## src/rtl/expr_seq_pkg.sv

```systemverilog
// expr_seq_pkg
// Shared types and constants for the expression vector sequencer:
//   - sequencer state enum
//   - LFSR tap mask, MISR polynomial and signature seed value
//   - bit offsets/widths of the twelve operand fields on the 60-bit bus
//   - one-step Galois LFSR helper used by the top level
package expr_seq_pkg;

   typedef enum logic [1:0] {
      StIdle    = 2'd0,
      StDrive   = 2'd1,
      StCapture = 2'd2,
      StDone    = 2'd3
   } seqState_e;

   localparam int OPND_W = 60;
   localparam int RES_W  = 90;

   localparam logic [63:0] LFSR_TAPS = 64'hD800_0000_0000_0000;
   localparam logic [31:0] MISR_POLY = 32'h04C1_1DB7;
   localparam logic [31:0] SIG_INIT  = 32'hFFFF_FFFF;

   // Operand field layout, a0 in the low bits and b5 at the top
   localparam int A0_OFF = 0;   localparam int A0_W = 4;
   localparam int A1_OFF = 4;   localparam int A1_W = 5;
   localparam int A2_OFF = 9;   localparam int A2_W = 6;
   localparam int A3_OFF = 15;  localparam int A3_W = 4;
   localparam int A4_OFF = 19;  localparam int A4_W = 5;
   localparam int A5_OFF = 24;  localparam int A5_W = 6;
   localparam int B0_OFF = 30;  localparam int B0_W = 4;
   localparam int B1_OFF = 34;  localparam int B1_W = 5;
   localparam int B2_OFF = 39;  localparam int B2_W = 6;
   localparam int B3_OFF = 45;  localparam int B3_W = 4;
   localparam int B4_OFF = 49;  localparam int B4_W = 5;
   localparam int B5_OFF = 54;  localparam int B5_W = 6;

   // Right-shifting Galois step: the bit shifted out decides whether the
   // tap mask is folded back in at the top.
   function automatic logic [63:0] lfsrStep(input logic [63:0] l);
      logic [63:0] shifted;
      shifted = l >> 1;
      return l[0] ? (shifted ^ LFSR_TAPS) : shifted;
   endfunction

endpackage

```

## src/rtl/expr_misr.sv

```systemverilog
// expr_misr
// 32-bit multiple-input signature register that compresses each 90-bit
// expression result into a running signature.
// Ports:
//   clk     in   clock, rising edge
//   rst_n   in   asynchronous active-low reset (signature -> SIG_INIT)
//   init_i  in   reload SIG_INIT at the next edge (wins over en_i)
//   en_i    in   absorb res_i at the next edge
//   res_i   in   90-bit result bus
//   sig_o   out  current signature
module expr_misr
   import expr_seq_pkg::*;
(
   input  logic             clk,
   input  logic             rst_n,
   input  logic             init_i,
   input  logic             en_i,
   input  logic [RES_W-1:0] res_i,
   output logic [31:0]      sig_o
);

   logic [31:0] fold;
   logic [31:0] sig_d;
   logic [31:0] sig_q;

   // The 90-bit result is folded to 32 bits by XOR of its three slices, then
   // shifted into the CRC-32 style register.
   always_comb begin
      fold  = res_i[31:0] ^ res_i[63:32] ^ {6'b0, res_i[89:64]};
      sig_d = sig_q;
      if (init_i) begin
         sig_d = SIG_INIT;
      end else if (en_i) begin
         sig_d = {sig_q[30:0], 1'b0} ^ (sig_q[31] ? MISR_POLY : 32'h0) ^ fold;
      end
   end

   // Signature register
   always_ff @(posedge clk or negedge rst_n) begin
      if (!rst_n) begin
         sig_q <= SIG_INIT;
      end else begin
         sig_q <= sig_d;
      end
   end

   assign sig_o = sig_q;

endmodule

```

## src/rtl/expr_vector_sequencer.sv

```systemverilog
// expr_vector_sequencer
// Drives pseudo-random operand vectors into a combinational expression block,
// holds each for SETTLE+1 cycles, samples the result on the last of them and
// compresses all results into one MISR signature.
// Ports:
//   clk, rst_n   clock (rising edge) and asynchronous active-low reset
//   start        begin a run (only in IDLE/DONE); samples seed and num_vec
//   abort        return to IDLE at the next edge; wins over start
//   seed         32-bit LFSR seed
//   num_vec      vectors per run
//   opnd_o       60-bit packed operands, lfsr[59:0]
//   res_i        90-bit result from the expression block
//   busy         high in DRIVE and CAPTURE
//   done         high in DONE
//   vec_count    vectors captured in the current or last run
//   signature    MISR value
module expr_vector_sequencer
   import expr_seq_pkg::*;
#(
   parameter int SETTLE = 1,
   parameter int CNT_W  = 16
) (
   input  logic              clk,
   input  logic              rst_n,
   input  logic              start,
   input  logic              abort,
   input  logic [31:0]       seed,
   input  logic [CNT_W-1:0]  num_vec,
   output logic [OPND_W-1:0] opnd_o,
   input  logic [RES_W-1:0]  res_i,
   output logic              busy,
   output logic              done,
   output logic [CNT_W-1:0]  vec_count,
   output logic [31:0]       signature
);

   localparam logic [3:0]       SETTLE_LAST = 4'(SETTLE - 1);
   localparam logic [CNT_W-1:0] CNT_ONE     = CNT_W'(1);

   seqState_e        state_q;
   logic [63:0]      lfsr_q;
   logic [3:0]       settle_q;
   logic [CNT_W-1:0] vecCount_q;
   logic [CNT_W-1:0] numVec_q;
   logic [CNT_W-1:0] vecNext;
   logic             busy_q;
   logic             done_q;
   logic             startOk;
   logic             capture;

   assign startOk = start && !abort && (state_q == StIdle || state_q == StDone);
   assign capture = (state_q == StCapture);
   assign vecNext = vecCount_q + CNT_ONE;

   // Sequencer FSM with counters and LFSR. A capture that coincides with
   // abort still completes, so the partial signature, count and LFSR left
   // behind by an abort include the vector sampled on that edge.
   always_ff @(posedge clk or negedge rst_n) begin
      if (!rst_n) begin
         state_q    <= StIdle;
         lfsr_q     <= '0;
         settle_q   <= '0;
         vecCount_q <= '0;
         numVec_q   <= '0;
         busy_q     <= 1'b0;
         done_q     <= 1'b0;
      end else begin
         if (capture) begin
            vecCount_q <= vecNext;
            lfsr_q     <= lfsrStep(lfsr_q);
         end
         if (abort) begin
            state_q <= StIdle;
            busy_q  <= 1'b0;
            done_q  <= 1'b0;
         end else begin
            case (state_q)
               StIdle, StDone: begin
                  if (start) begin
                     lfsr_q     <= {seed, ~seed};
                     vecCount_q <= '0;
                     settle_q   <= '0;
                     numVec_q   <= num_vec;
                     if (num_vec == '0) begin
                        state_q <= StDone;
                        busy_q  <= 1'b0;
                        done_q  <= 1'b1;
                     end else begin
                        state_q <= StDrive;
                        busy_q  <= 1'b1;
                        done_q  <= 1'b0;
                     end
                  end
               end
               StDrive: begin
                  settle_q <= settle_q + 4'd1;
                  if (settle_q == SETTLE_LAST) begin
                     state_q <= StCapture;
                  end
               end
               StCapture: begin
                  settle_q <= '0;
                  if (vecNext == numVec_q) begin
                     state_q <= StDone;
                     busy_q  <= 1'b0;
                     done_q  <= 1'b1;
                  end else begin
                     state_q <= StDrive;
                  end
               end
               default: begin
                  state_q <= StIdle;
                  busy_q  <= 1'b0;
                  done_q  <= 1'b0;
               end
            endcase
         end
      end
   end

   expr_misr uMisr (
      .clk    (clk),
      .rst_n  (rst_n),
      .init_i (startOk),
      .en_i   (capture),
      .res_i  (res_i),
      .sig_o  (signature)
   );

   assign opnd_o    = lfsr_q[OPND_W-1:0];
   assign busy      = busy_q;
   assign done      = done_q;
   assign vec_count = vecCount_q;

endmodule

```

## config.mk

```make
export PLATFORM = ihp-sg13g2
export DESIGN_NAME = expr_vector_sequencer
export DESIGN_NICKNAME = d
export VERILOG_FILES = /design/src/rtl/expr_seq_pkg.sv /design/src/rtl/expr_misr.sv /design/src/rtl/expr_vector_sequencer.sv
export SDC_FILE = /design/constraint.sdc
export NUM_CORES = 1
export LEC_CHECK = 0
export BUFFER_PORTS_ARGS = -buffer_cell sg13g2_buf_2
export CORE_AREA = 25 25 188 191
export CTS_CLUSTER_SIZE = 8
export DETAILED_ROUTE_END_ITERATION = 7
export DIE_AREA = 0 0 213 216
export GPL_TIMING_DRIVEN = 0
export PLACE_DENSITY = 0.8
export SLEW_MARGIN = 10
export SYNTH_ARGS = -nofsm -noshare
export SYNTH_HDL_FRONTEND = slang
export SYNTH_SLANG_ARGS = --single-unit
```

## constraint.sdc

```tcl
create_clock -name clk -period 1.65 [get_ports clk]
set_clock_uncertainty 0.15 [all_clocks]
set_input_delay 0.0825 -clock clk [delete_from_list [all_inputs] [get_ports clk]]
set_output_delay 0.0825 -clock clk [all_outputs]
set_load 0.005 [all_outputs]
```

# Word-level counts from Yosys, hierarchy flattened
# Index checks and enable logic that the tools add are counted.
# totals
regBits	136
input_bits	142
output_inout_bits	110
wordCells	69
# op_classes
n_addsub	2
n_eq_ne	8
n_mux	30
bitwise_logic	7
n_reduce_logical	14
# ops
op	n
64-bit 2-to-1 mux	5
32-bit bitwise XOR	3
16-bit 2-to-1 mux	4
32-bit 2-to-1 mux	2
32-bit NOT	1
32-bit by 26-bit bitwise XOR with 32-bit output	1
27-bit 2-to-1 mux	1
16-bit by 1-bit adder with 16-bit output, second input constant	1
16-bit equality test	1
16-bit zero test	1
4-bit one-hot mux with 3 select lines	1
2-bit 2-to-1 mux	5
1-bit 2-to-1 mux	8
3-bit inequality test, second input constant	2
2-bit one-hot mux with 3 select lines	1
3-bit AND reduction	2
4-bit by 1-bit adder with 4-bit output, second input constant	1
2-bit equality test, second input constant	2
4-bit zero test	1
4-bit 2-to-1 mux	1
3-bit NOT with 4-bit output	1
1-bit one-hot mux with 2 select lines	2
2-bit AND reduction	2
3-bit by 2-bit inequality test with 1-bit output, second input constant	1
10 further kinds	11

# Logic depth before layout (Yosys ltp)
# Gate-level depths: netlist (run 1).
# logic_depth
word_depth	6
ltp_mapped	11
mapped_depth_nobuf	6

# Cells and area by module
# From an unflattened synthesis (run 1), not the netlist that was laid out.
# hier_totals
hier_cells	853
hier_area_um2	13953.3
# by_module_without_submodules
mod	instances	cells_per_inst	area_each_um2	seq_area_each_um2
expr_vector_sequencer	1	611	9834.7	5094.8
expr_misr	1	242	4118.7	1567.6

# Worst setup path before layout (run 1)
# No wires, ideal clock.
# synth_path
path_kind	register -> register
startpoint	register vecCount_q[6], in the netlist vec_count[6]
endpoint	register state_q[1]
setup_ns	0.130
arrival_ns	1.181
t_required_ns	1.370
slack_ns	0.190
path_stages_with_launch	9
path_buffers	2
period_less_slack_ns	1.460
cell_sequence	dfrbpq_1 > buf_8 > and4_1 > buf_8 > nand2_2 > or4_1 > a221oi_1 > nand4_1 > o21ai_1
# synth_via
elab_chain_cells	5
# synth_rtl
element	line_no	rtl
from (decl)	expr_vector_sequencer.sv:43	logic [CNT_W-1:0] vecCount_q;
from (signal assigned)	expr_vector_sequencer.sv:69	vecCount_q <= vecNext;
16-bit by 1-bit adder with 16-bit output	expr_vector_sequencer.sv:53	assign vecNext = vecCount_q + CNT_ONE;
16-bit equality test	expr_vector_sequencer.sv:103	if (vecNext == numVec_q) begin
2-bit 2-to-1 mux	expr_vector_sequencer.sv:103	
2-bit one-hot mux with 3 select lines	expr_vector_sequencer.sv:77	case (state_q)
2-bit 2-to-1 mux	expr_vector_sequencer.sv:72	if (abort) begin
to (signal assigned)	expr_vector_sequencer.sv:73	state_q <= StIdle;
to (signal assigned)	expr_vector_sequencer.sv:104	state_q <= StDone;
to (signal assigned)	expr_vector_sequencer.sv:108	state_q <= StDrive;
to (decl)	expr_vector_sequencer.sv:40	seqState_e state_q;
# Every way passes these cells.
# A chain may end at the register's enable or synchronous reset.

# Worst setup path after layout (run 1)
# layout_path
startpoint	register vecCount_q[5], in the netlist vec_count[5]
endpoint	register done_q, in the netlist done
# layout_via
elab_chain_cells	4
# layout_rtl
element	line_no	rtl
16-bit by 1-bit adder with 16-bit output	expr_vector_sequencer.sv:53	
16-bit equality test	expr_vector_sequencer.sv:103	
3-bit by 2-bit inequality test with 1-bit output (no line)	--	
3-bit AND reduction (no line)	--	
to (signal assigned)	expr_vector_sequencer.sv:66	done_q <= 1'b0;
to (signal assigned)	expr_vector_sequencer.sv:106	done_q <= 1'b1;
to (signal assigned)	expr_vector_sequencer.sv:114	done_q <= 1'b0;
to (decl)	expr_vector_sequencer.sv:47	logic done_q;
# Every way passes these cells.

==> key figures, run 1 <==
Floorplanning
  • Core area: 26400 um^2
  • Die ar.: 46000 um^2
  • Die extent in x: 213 um
  • Die Ht: 216 um
  • Well Taps: 0
  • Initial Utilization: 0.535
  • I/O pins: 252
  • Row Count: 43

CTS
  • Clk root buf: buf_8
  • Deepest clock path buffer count: 3
  • Worst-path clk slew: 0.03 ns
  • CTS tree: built
  • Sink Count: 136
  • Clock latency on the worst-skew pair: roughly 0.37 ns
  • Htree depth: 5
  • Num CTS Buffers: 49

STA
  • Max-fanout violation count: 1
  • Final number of setup-violating endpoints: 3
  • Final hold violation count: 0
  • WHS: about 0.13 ns
  • Slew @ Worst Pin: 0.282 ns
  • RSZ-0062 raised after global routing: true
  • Final TNS setup: -0.0197 ns
  • Setup ws final: -0.0130 ns
  • Final Cycle Share: 1.01
  • Min Tclk post-route: ~1.7 ns
  • Fmax: approximately 600 MHz
  • Rel. slew slack: 0.887
  • Slew Viols, Final: 0

Layout
  • Diode count: 0
  • Layout Cell Area excl Fill: roughly 21000 um^2
  • Area grow syn2layout: 51.5%
  • Commonest non-fill, non-tap cell in the layout: buf_2
  • Nets@finish: 1552
  • Fin util: 0.811
  • Share of cells above drive strength 1: 0.280
  • Most frequent cells in the layout: 272 x buf_2, 164 x buf_1, 132 x dfrbpq_1

Placement
  • GPL Wtd Cong: 0.601
  • Port Buffers: 249
  • Detailed Place HPWL: about 30 mm
  • Placed cell area: 16900 um^2

Setup path
  • Startpoint types: register
  • CP endpoint kind: register
  • Worst EP required: 1.73 ns
  • Crit-path max FO: 7
  • Critical Path AT: 1.75 ns
  • Setup CP Type: reg2reg

Synth
  • Ys Warns: 1
  • #FFs+latches synth: 136
  • Syn_nets: 1023
  • Post-synth top flop: dfrbpq_1
  • Syn_area_per_cell: 16.0 um^2
  • Seq/Total Area, Yosys: 0.472
  • Synth Instances: 881
  • Post-synth cell types: 32
  • Cell Area, Synth: between 10000 and 15000 um^2

Routing
  • Drc violations: 0
  • Routed length per instance: approximately 34 um
  • DRT Wirelength: 48.4 mm
  • Via-to-Cell Ratio: 6.41
  • DR vias: 9081
  • Routed Antenna Nets: 0
  • Drt pass-1 iters: 5
  • Detailed Route Iter0 Violations: 1001

Job
  • Max-cap violations: 0

Worst hold path
  • Worst Hold Class: in2reg

Power
  • Total power: 0.0150 W
  • P_leak: 563 nW
  • Seq pwr share: 0.434
  • Clock power frac: 0.278
  • Worst vdd ir: 14.1 mV
  • Comb pwr share: 0.288
  • Sw Ratio: 0.259
  • P_int: ~0.011 W
  • Sw Pwr: approximately 0.004 W
  • PD cells: 703 nW/um^2

Global route
  • Gr ovfl total: 0
  • Total GRT Usage: 0.127
  • Number of global-route vias before repair: 8552
  • Largest net degree at the start of global routing: 17
  • Antenna violations before repair: 0
  • First-pass GRT wire length: 66.3 mm

Outcome
  • Failing checks: fanout limit, setup timing
  • Status: finished with violations
worst max-delay path: stages (launching register included):
cell	delay [ns]
dfrbpq_2	0.20
buf_8	0.08
buf_16	0.06
nand4_1	0.14
buf_4	0.14
nor4_2	0.20
xnor2_1	0.10
a221oi_1	0.10
buf_2	0.13
buf_1	0.07
nand3_1	0.08
o21ai_1	0.09
area by class of cell:
class	instances	area, um^2
clock inverters	8	43.5
clock buffers	49	1500
flip-flops and latches	136	6670
inverters	77	419
fillers	836	4980
plain buffers	120	1290
repair buffers	482	5480
multi-input cells	544	5990
per-layer routing:
metal	routed length, um	global-route usage	vias up
Metal2	24600	0.333	4334
Metal4	4520	0.00841	13
Metal1	-	-	4074
Metal5	81	0	-
Metal3	19200	0.183	660
what timing repair did:
action                                  CTS  global route
pin swaps                                18            26
hold endpoints to repair                121             1
setup buffers                            30            23
endpoints found under the setup margin  131           115
resized for setup                        57            65
hold buffers                            116             1
gates cloned                              0             0
state kept, by name (all words and copies together), names as in the netlist:
name / cells
lfsr_q: 64
numVec_q: 16
busy: 1
uMisr.sig_o: 32
settle_q: 4
state_q: 2
done: 1
vec_count: 16
kinds of logic after synthesis:
family	count (synthesis)	share of synthesized area
simple gates	244	0.148
buf+inv	201	0.111
compound gates	160	0.122
flops	136	0.472
xor+xnor	125	0.129
mux	15	0.0193
cells in the mapped netlist, types with 9 or more instances:
| master | number | share of area |
|---|---|---|
| nand2_1 | 80 | 0.041 |
| nand3_1 | 44 | 0.028 |
| nand2b_1 | 9 | 0.0058 |
| nor4_1 | 15 | 0.012 |
| nor3_1 | 9 | 0.0058 |
| buf_1 | 89 | 0.046 |
| a22oi_1 | 31 | 0.024 |
| mux2_1 | 15 | 0.019 |
| o21ai_1 | 69 | 0.044 |
| a21oi_1 | 20 | 0.013 |
| xnor2_1 | 119 | 0.12 |
| a221oi_1 | 37 | 0.038 |
| buf_2 | 18 | 0.012 |
| buf_8 | 10 | 0.017 |
| nor2_1 | 57 | 0.029 |
| dfrbpq_1 | 136 | 0.47 |
| inv_1 | 77 | 0.030 |
through the flow:
stage                     setup slack, ns  std cells
after global placement             -0.530       1130
after detailed placement           -0.765       1197
after floorplan                     0.190        881
final                             -0.0130       1416
after CTS                         0.00148       1397
after global routing               -0.106       1416
power by group through the flow:
| stage | clock (W) | sequential [W] | combinational (W) |
|---|---|---|---|
| detailed placement | 0 | 0.00645 | 0.00324 |
| floorplan | 0 | 0.00628 | 0.00188 |
| CTS | 0.00411 | 0.00643 | 0.00388 |
| global placement | 0 | 0.00645 | 0.00305 |
| global route | 0.00435 | 0.00659 | 0.00465 |
| finish | 0.00419 | 0.00653 | 0.00433 |
worst paths after layout:
path / start / to / slack [ns] / cells after the start
hold / removal: num_vec[12] / numVec_q[12]$_DFFE_PN0P_ / 0.13 / 3
setup reg to reg: vec_count[5]$_DFF_PN0_ / done$_DFFE_PN0P_ / -0.01 / 11
max in group asynchronous: rst_n / uMisr.sig_o[2]$_DFFE_PN1P_ / 0.24 / 6
hold reg to reg: uMisr.sig_o[28]$_DFFE_PN1P_ / uMisr.sig_o[28]$_DFFE_PN1P_ / 0.14 / 2
setup / recovery: vec_count[5]$_DFF_PN0_ / done$_DFFE_PN0P_ / -0.01 / 11
min in group asynchronous: rst_n / vec_count[15]$_DFF_PN0_ / 0.31 / 3
No activity file was read; power rests on OpenSTA's default activity.
==> inputs of run 2 (changes only) <==
==> constraint.sdc (replaced) <==
create_clock -name clk -period 1.6 [get_ports clk]
set_clock_uncertainty 0.15 [all_clocks]
set_input_delay 0.08 -clock clk [delete_from_list [all_inputs] [get_ports clk]]
set_output_delay 0.08 -clock clk [all_outputs]
set_load 0.005 [all_outputs]
==> key figures, run 2 (synthesis gave the netlist of run 1 again) <==
Outcome
  • Status: finished with violations
  • Failing checks: fanout limit, setup timing

STA
  • Setup ws final: -0.136 ns (-0.123 ns)
  • Final number of setup-violating endpoints: 3 (unchanged)
  • Max-fanout violation count: 1 (unchanged)
  • RSZ-0062 raised after global routing: true
  • Min Tclk post-route: 1.74 ns (+0.0726 ns)
  • Rel. slew slack: 0.881 (-0.00693)
  • Final Cycle Share: 1.08 (+0.0769)
  • Final TNS setup: -0.293 ns (-0.273 ns)
  • Slew Viols, Final: 0 (unchanged)
  • Final hold violation count: 0 (unchanged)
  • Slew @ Worst Pin: 0.300 ns (+0.0174 ns)
  • Fmax: 576 MHz (-4.2%)

Layout
  • Most frequent cells in the layout: 275 x buf_2, 169 x buf_1, 131 x dfrbpq_1
  • Nets@finish: 1560 (+0.52%)
  • Diode count: 0 (unchanged)
  • Fin util: 0.808 (-0.00337)
  • Share of cells above drive strength 1: 0.275 (-0.00579)
  • Layout Cell Area excl Fill: 21300 um^2 (-0.42%)
  • Final std cells w/o fill: 1424 (+0.56%)
  • Max reg flops: 64 (unchanged)
  • Register area: 6670 um^2 (about the same)
  • Fillers: 855 (+2.3%)
  • Reg with most FFs: lfsr_q
  • Area grow syn2layout: 50.9%
  • Area of the multi-input gates: 5970 um^2 (-0.24%)
  • Commonest non-fill, non-tap cell in the layout: buf_2

Placement
  • Port Buffers: 249 (unchanged)
  • GPL Wtd Cong: 0.601 (unchanged)
  • Placed cell area: 16900 um^2 (unchanged)
  • Dpl cells: 1197 (unchanged)
  • Detailed Place HPWL: 30.1 mm (unchanged)

Floorplanning
  • I/O pins: 252 (unchanged)
  • Die ar.: 46000 um^2 (unchanged)
  • Well Taps: 0 (unchanged)
  • Die Ht: 216 um (unchanged)
  • Initial Utilization: 0.535 (unchanged)
  • Core area: 26400 um^2 (unchanged)
  • Die extent in x: 213 um (unchanged)
  • Row Count: 43 (unchanged)

Worst hold path
  • Worst Hold Class: in2reg

Setup path
  • R2R Setup Slk: -0.14 ns (-0.12 ns)
  • Worst reg2reg path startpoint: vec_count[5]$_DFF_PN0_
  • CP endpoint kind: register
  • R2R depth: 12 (+1)
  • Crit-path max FO: 6 (-1)
  • Setup CP Type: reg2reg
  • Critical Path Sink: done$_DFFE_PN0P_
  • Critical Path AT: 1.82 ns (+0.07 ns)
  • CP Launch Point: vec_count[5]$_DFF_PN0_
  • Worst EP required: 1.69 ns (-0.04 ns)
  • Startpoint types: register
  • FF-to-FF End: done$_DFFE_PN0P_

Routing
  • Routed Antenna Nets: 0 (unchanged)
  • Drc violations: 0 (unchanged)
  • Drt pass-1 iters: 5 (unchanged)
  • Routed length per instance: 33.5 um (-1.9%)
  • Via-to-Cell Ratio: 6.29 (-1.9%)
  • DR vias: 8958 (-1.4%)
  • Detailed Route Iter0 Violations: 872 (-13%)
  • DRT Wirelength: 47.7 mm (-1.4%)

Job
  • Max-cap violations: 0 (unchanged)

CTS
  • Num CTS Buffers: 49 (unchanged)
  • CTS tree: built
  • Clock latency on the worst-skew pair: 0.37 ns (about the same)
  • Worst-path clk slew: 0.03 ns (about the same)
  • Sink Count: 136 (unchanged)
  • Htree depth: 5 (unchanged)
  • Clk root buf: buf_8
  • Deepest clock path buffer count: 3 (unchanged)

Global route
  • Antenna violations before repair: 0 (unchanged)
  • Gr ovfl total: 0 (unchanged)
  • First-pass GRT wire length: 67.8 mm (+2.2%)
  • Largest net degree at the start of global routing: 17 (unchanged)
  • Number of global-route vias before repair: 8636 (+0.98%)
  • Total GRT Usage: 0.130 (+0.00340)

Power
  • PD cells: 722 nW/um^2 (+2.7%)
  • P_leak: 562 nW (-0.17%)
  • Total power: 0.0154 W (+2.3%)
  • Worst vdd ir: 15.3 mV (+7.9%)
## run 2: worst min-delay path by stage
stage,from,to,slack (ns),depth (start not counted)
2_1_floorplan,rst_n,busy$_DFFE_PN0P_,0.03,0
3_3_place_gp,num_vec[8],numVec_q[8]$_DFFE_PN0P_,0.10,3
3_5_place_dp,seed[30],lfsr_q[62]$_DFF_PN0_,0.11,3
4_1_cts,start,settle_q[0]$_DFFE_PN0P_,0.006,5
5_1_grt,start,settle_q[3]$_DFFE_PN0P_,0.07,5
6_report,abort,settle_q[0]$_DFFE_PN0P_,0.06,4
## run 2: worst max-delay path: stages (launching register included)
cell	delay, ns
dfrbpq_2	0.19
buf_8	0.08
buf_16	0.06
nand4_1	0.14
buf_4	0.13
buf_1	0.08
nor4_2	0.15
xnor2_1	0.12
a221oi_1	0.13
buf_2	0.14
buf_1	0.07
nand3_1	0.08
o21ai_1	0.09
## run 2: per-stage QoR
step	setup slack [ns]	hold slack, ns
after floorplan	0.140	0.0256
after global placement	-0.577	0.100
after detailed placement	-0.815	0.109
after CTS	-0.00182	0.00596
after global routing	-0.245	0.0681
final	-0.136	0.0641
## run 2: final cells by class
type | count | area share
plain buffers | 118 | 0.0545
repair buffers | 492 | 0.260
multi-input cells | 544 | 0.280
clock buffers | 49 | 0.0706
clock inverters | 8 | 0.00204
flip-flops and latches | 136 | 0.313
inverters | 77 | 0.0197
## run 2: where the power goes
| group | internal [W] | switching (W) |
|---|---|---|
| clock network | 0.00298 | 0.00133 |
| registers | 0.00609 | 0.000633 |
| logic | 0.00238 | 0.00198 |
| total | 0.0114 | 0.00395 |
## run 2: what timing repair did
item                                   4_1_cts  5_1_grt
setup buffers                               38       19
endpoints found under the hold margin      121        0
setup endpoints to repair                  131      110
hold buffers                               122        0
pin swaps                                   25       17
gates resized for setup                     76       35
## run 2: layer usage
layer	vias up	routed length (um)	GRT usage
Metal1	4094	-	-
Metal2	4249	24400	0.343
Metal3	609	19000	0.186
Metal4	6	4240	0.00897
Metal5	-	51	0
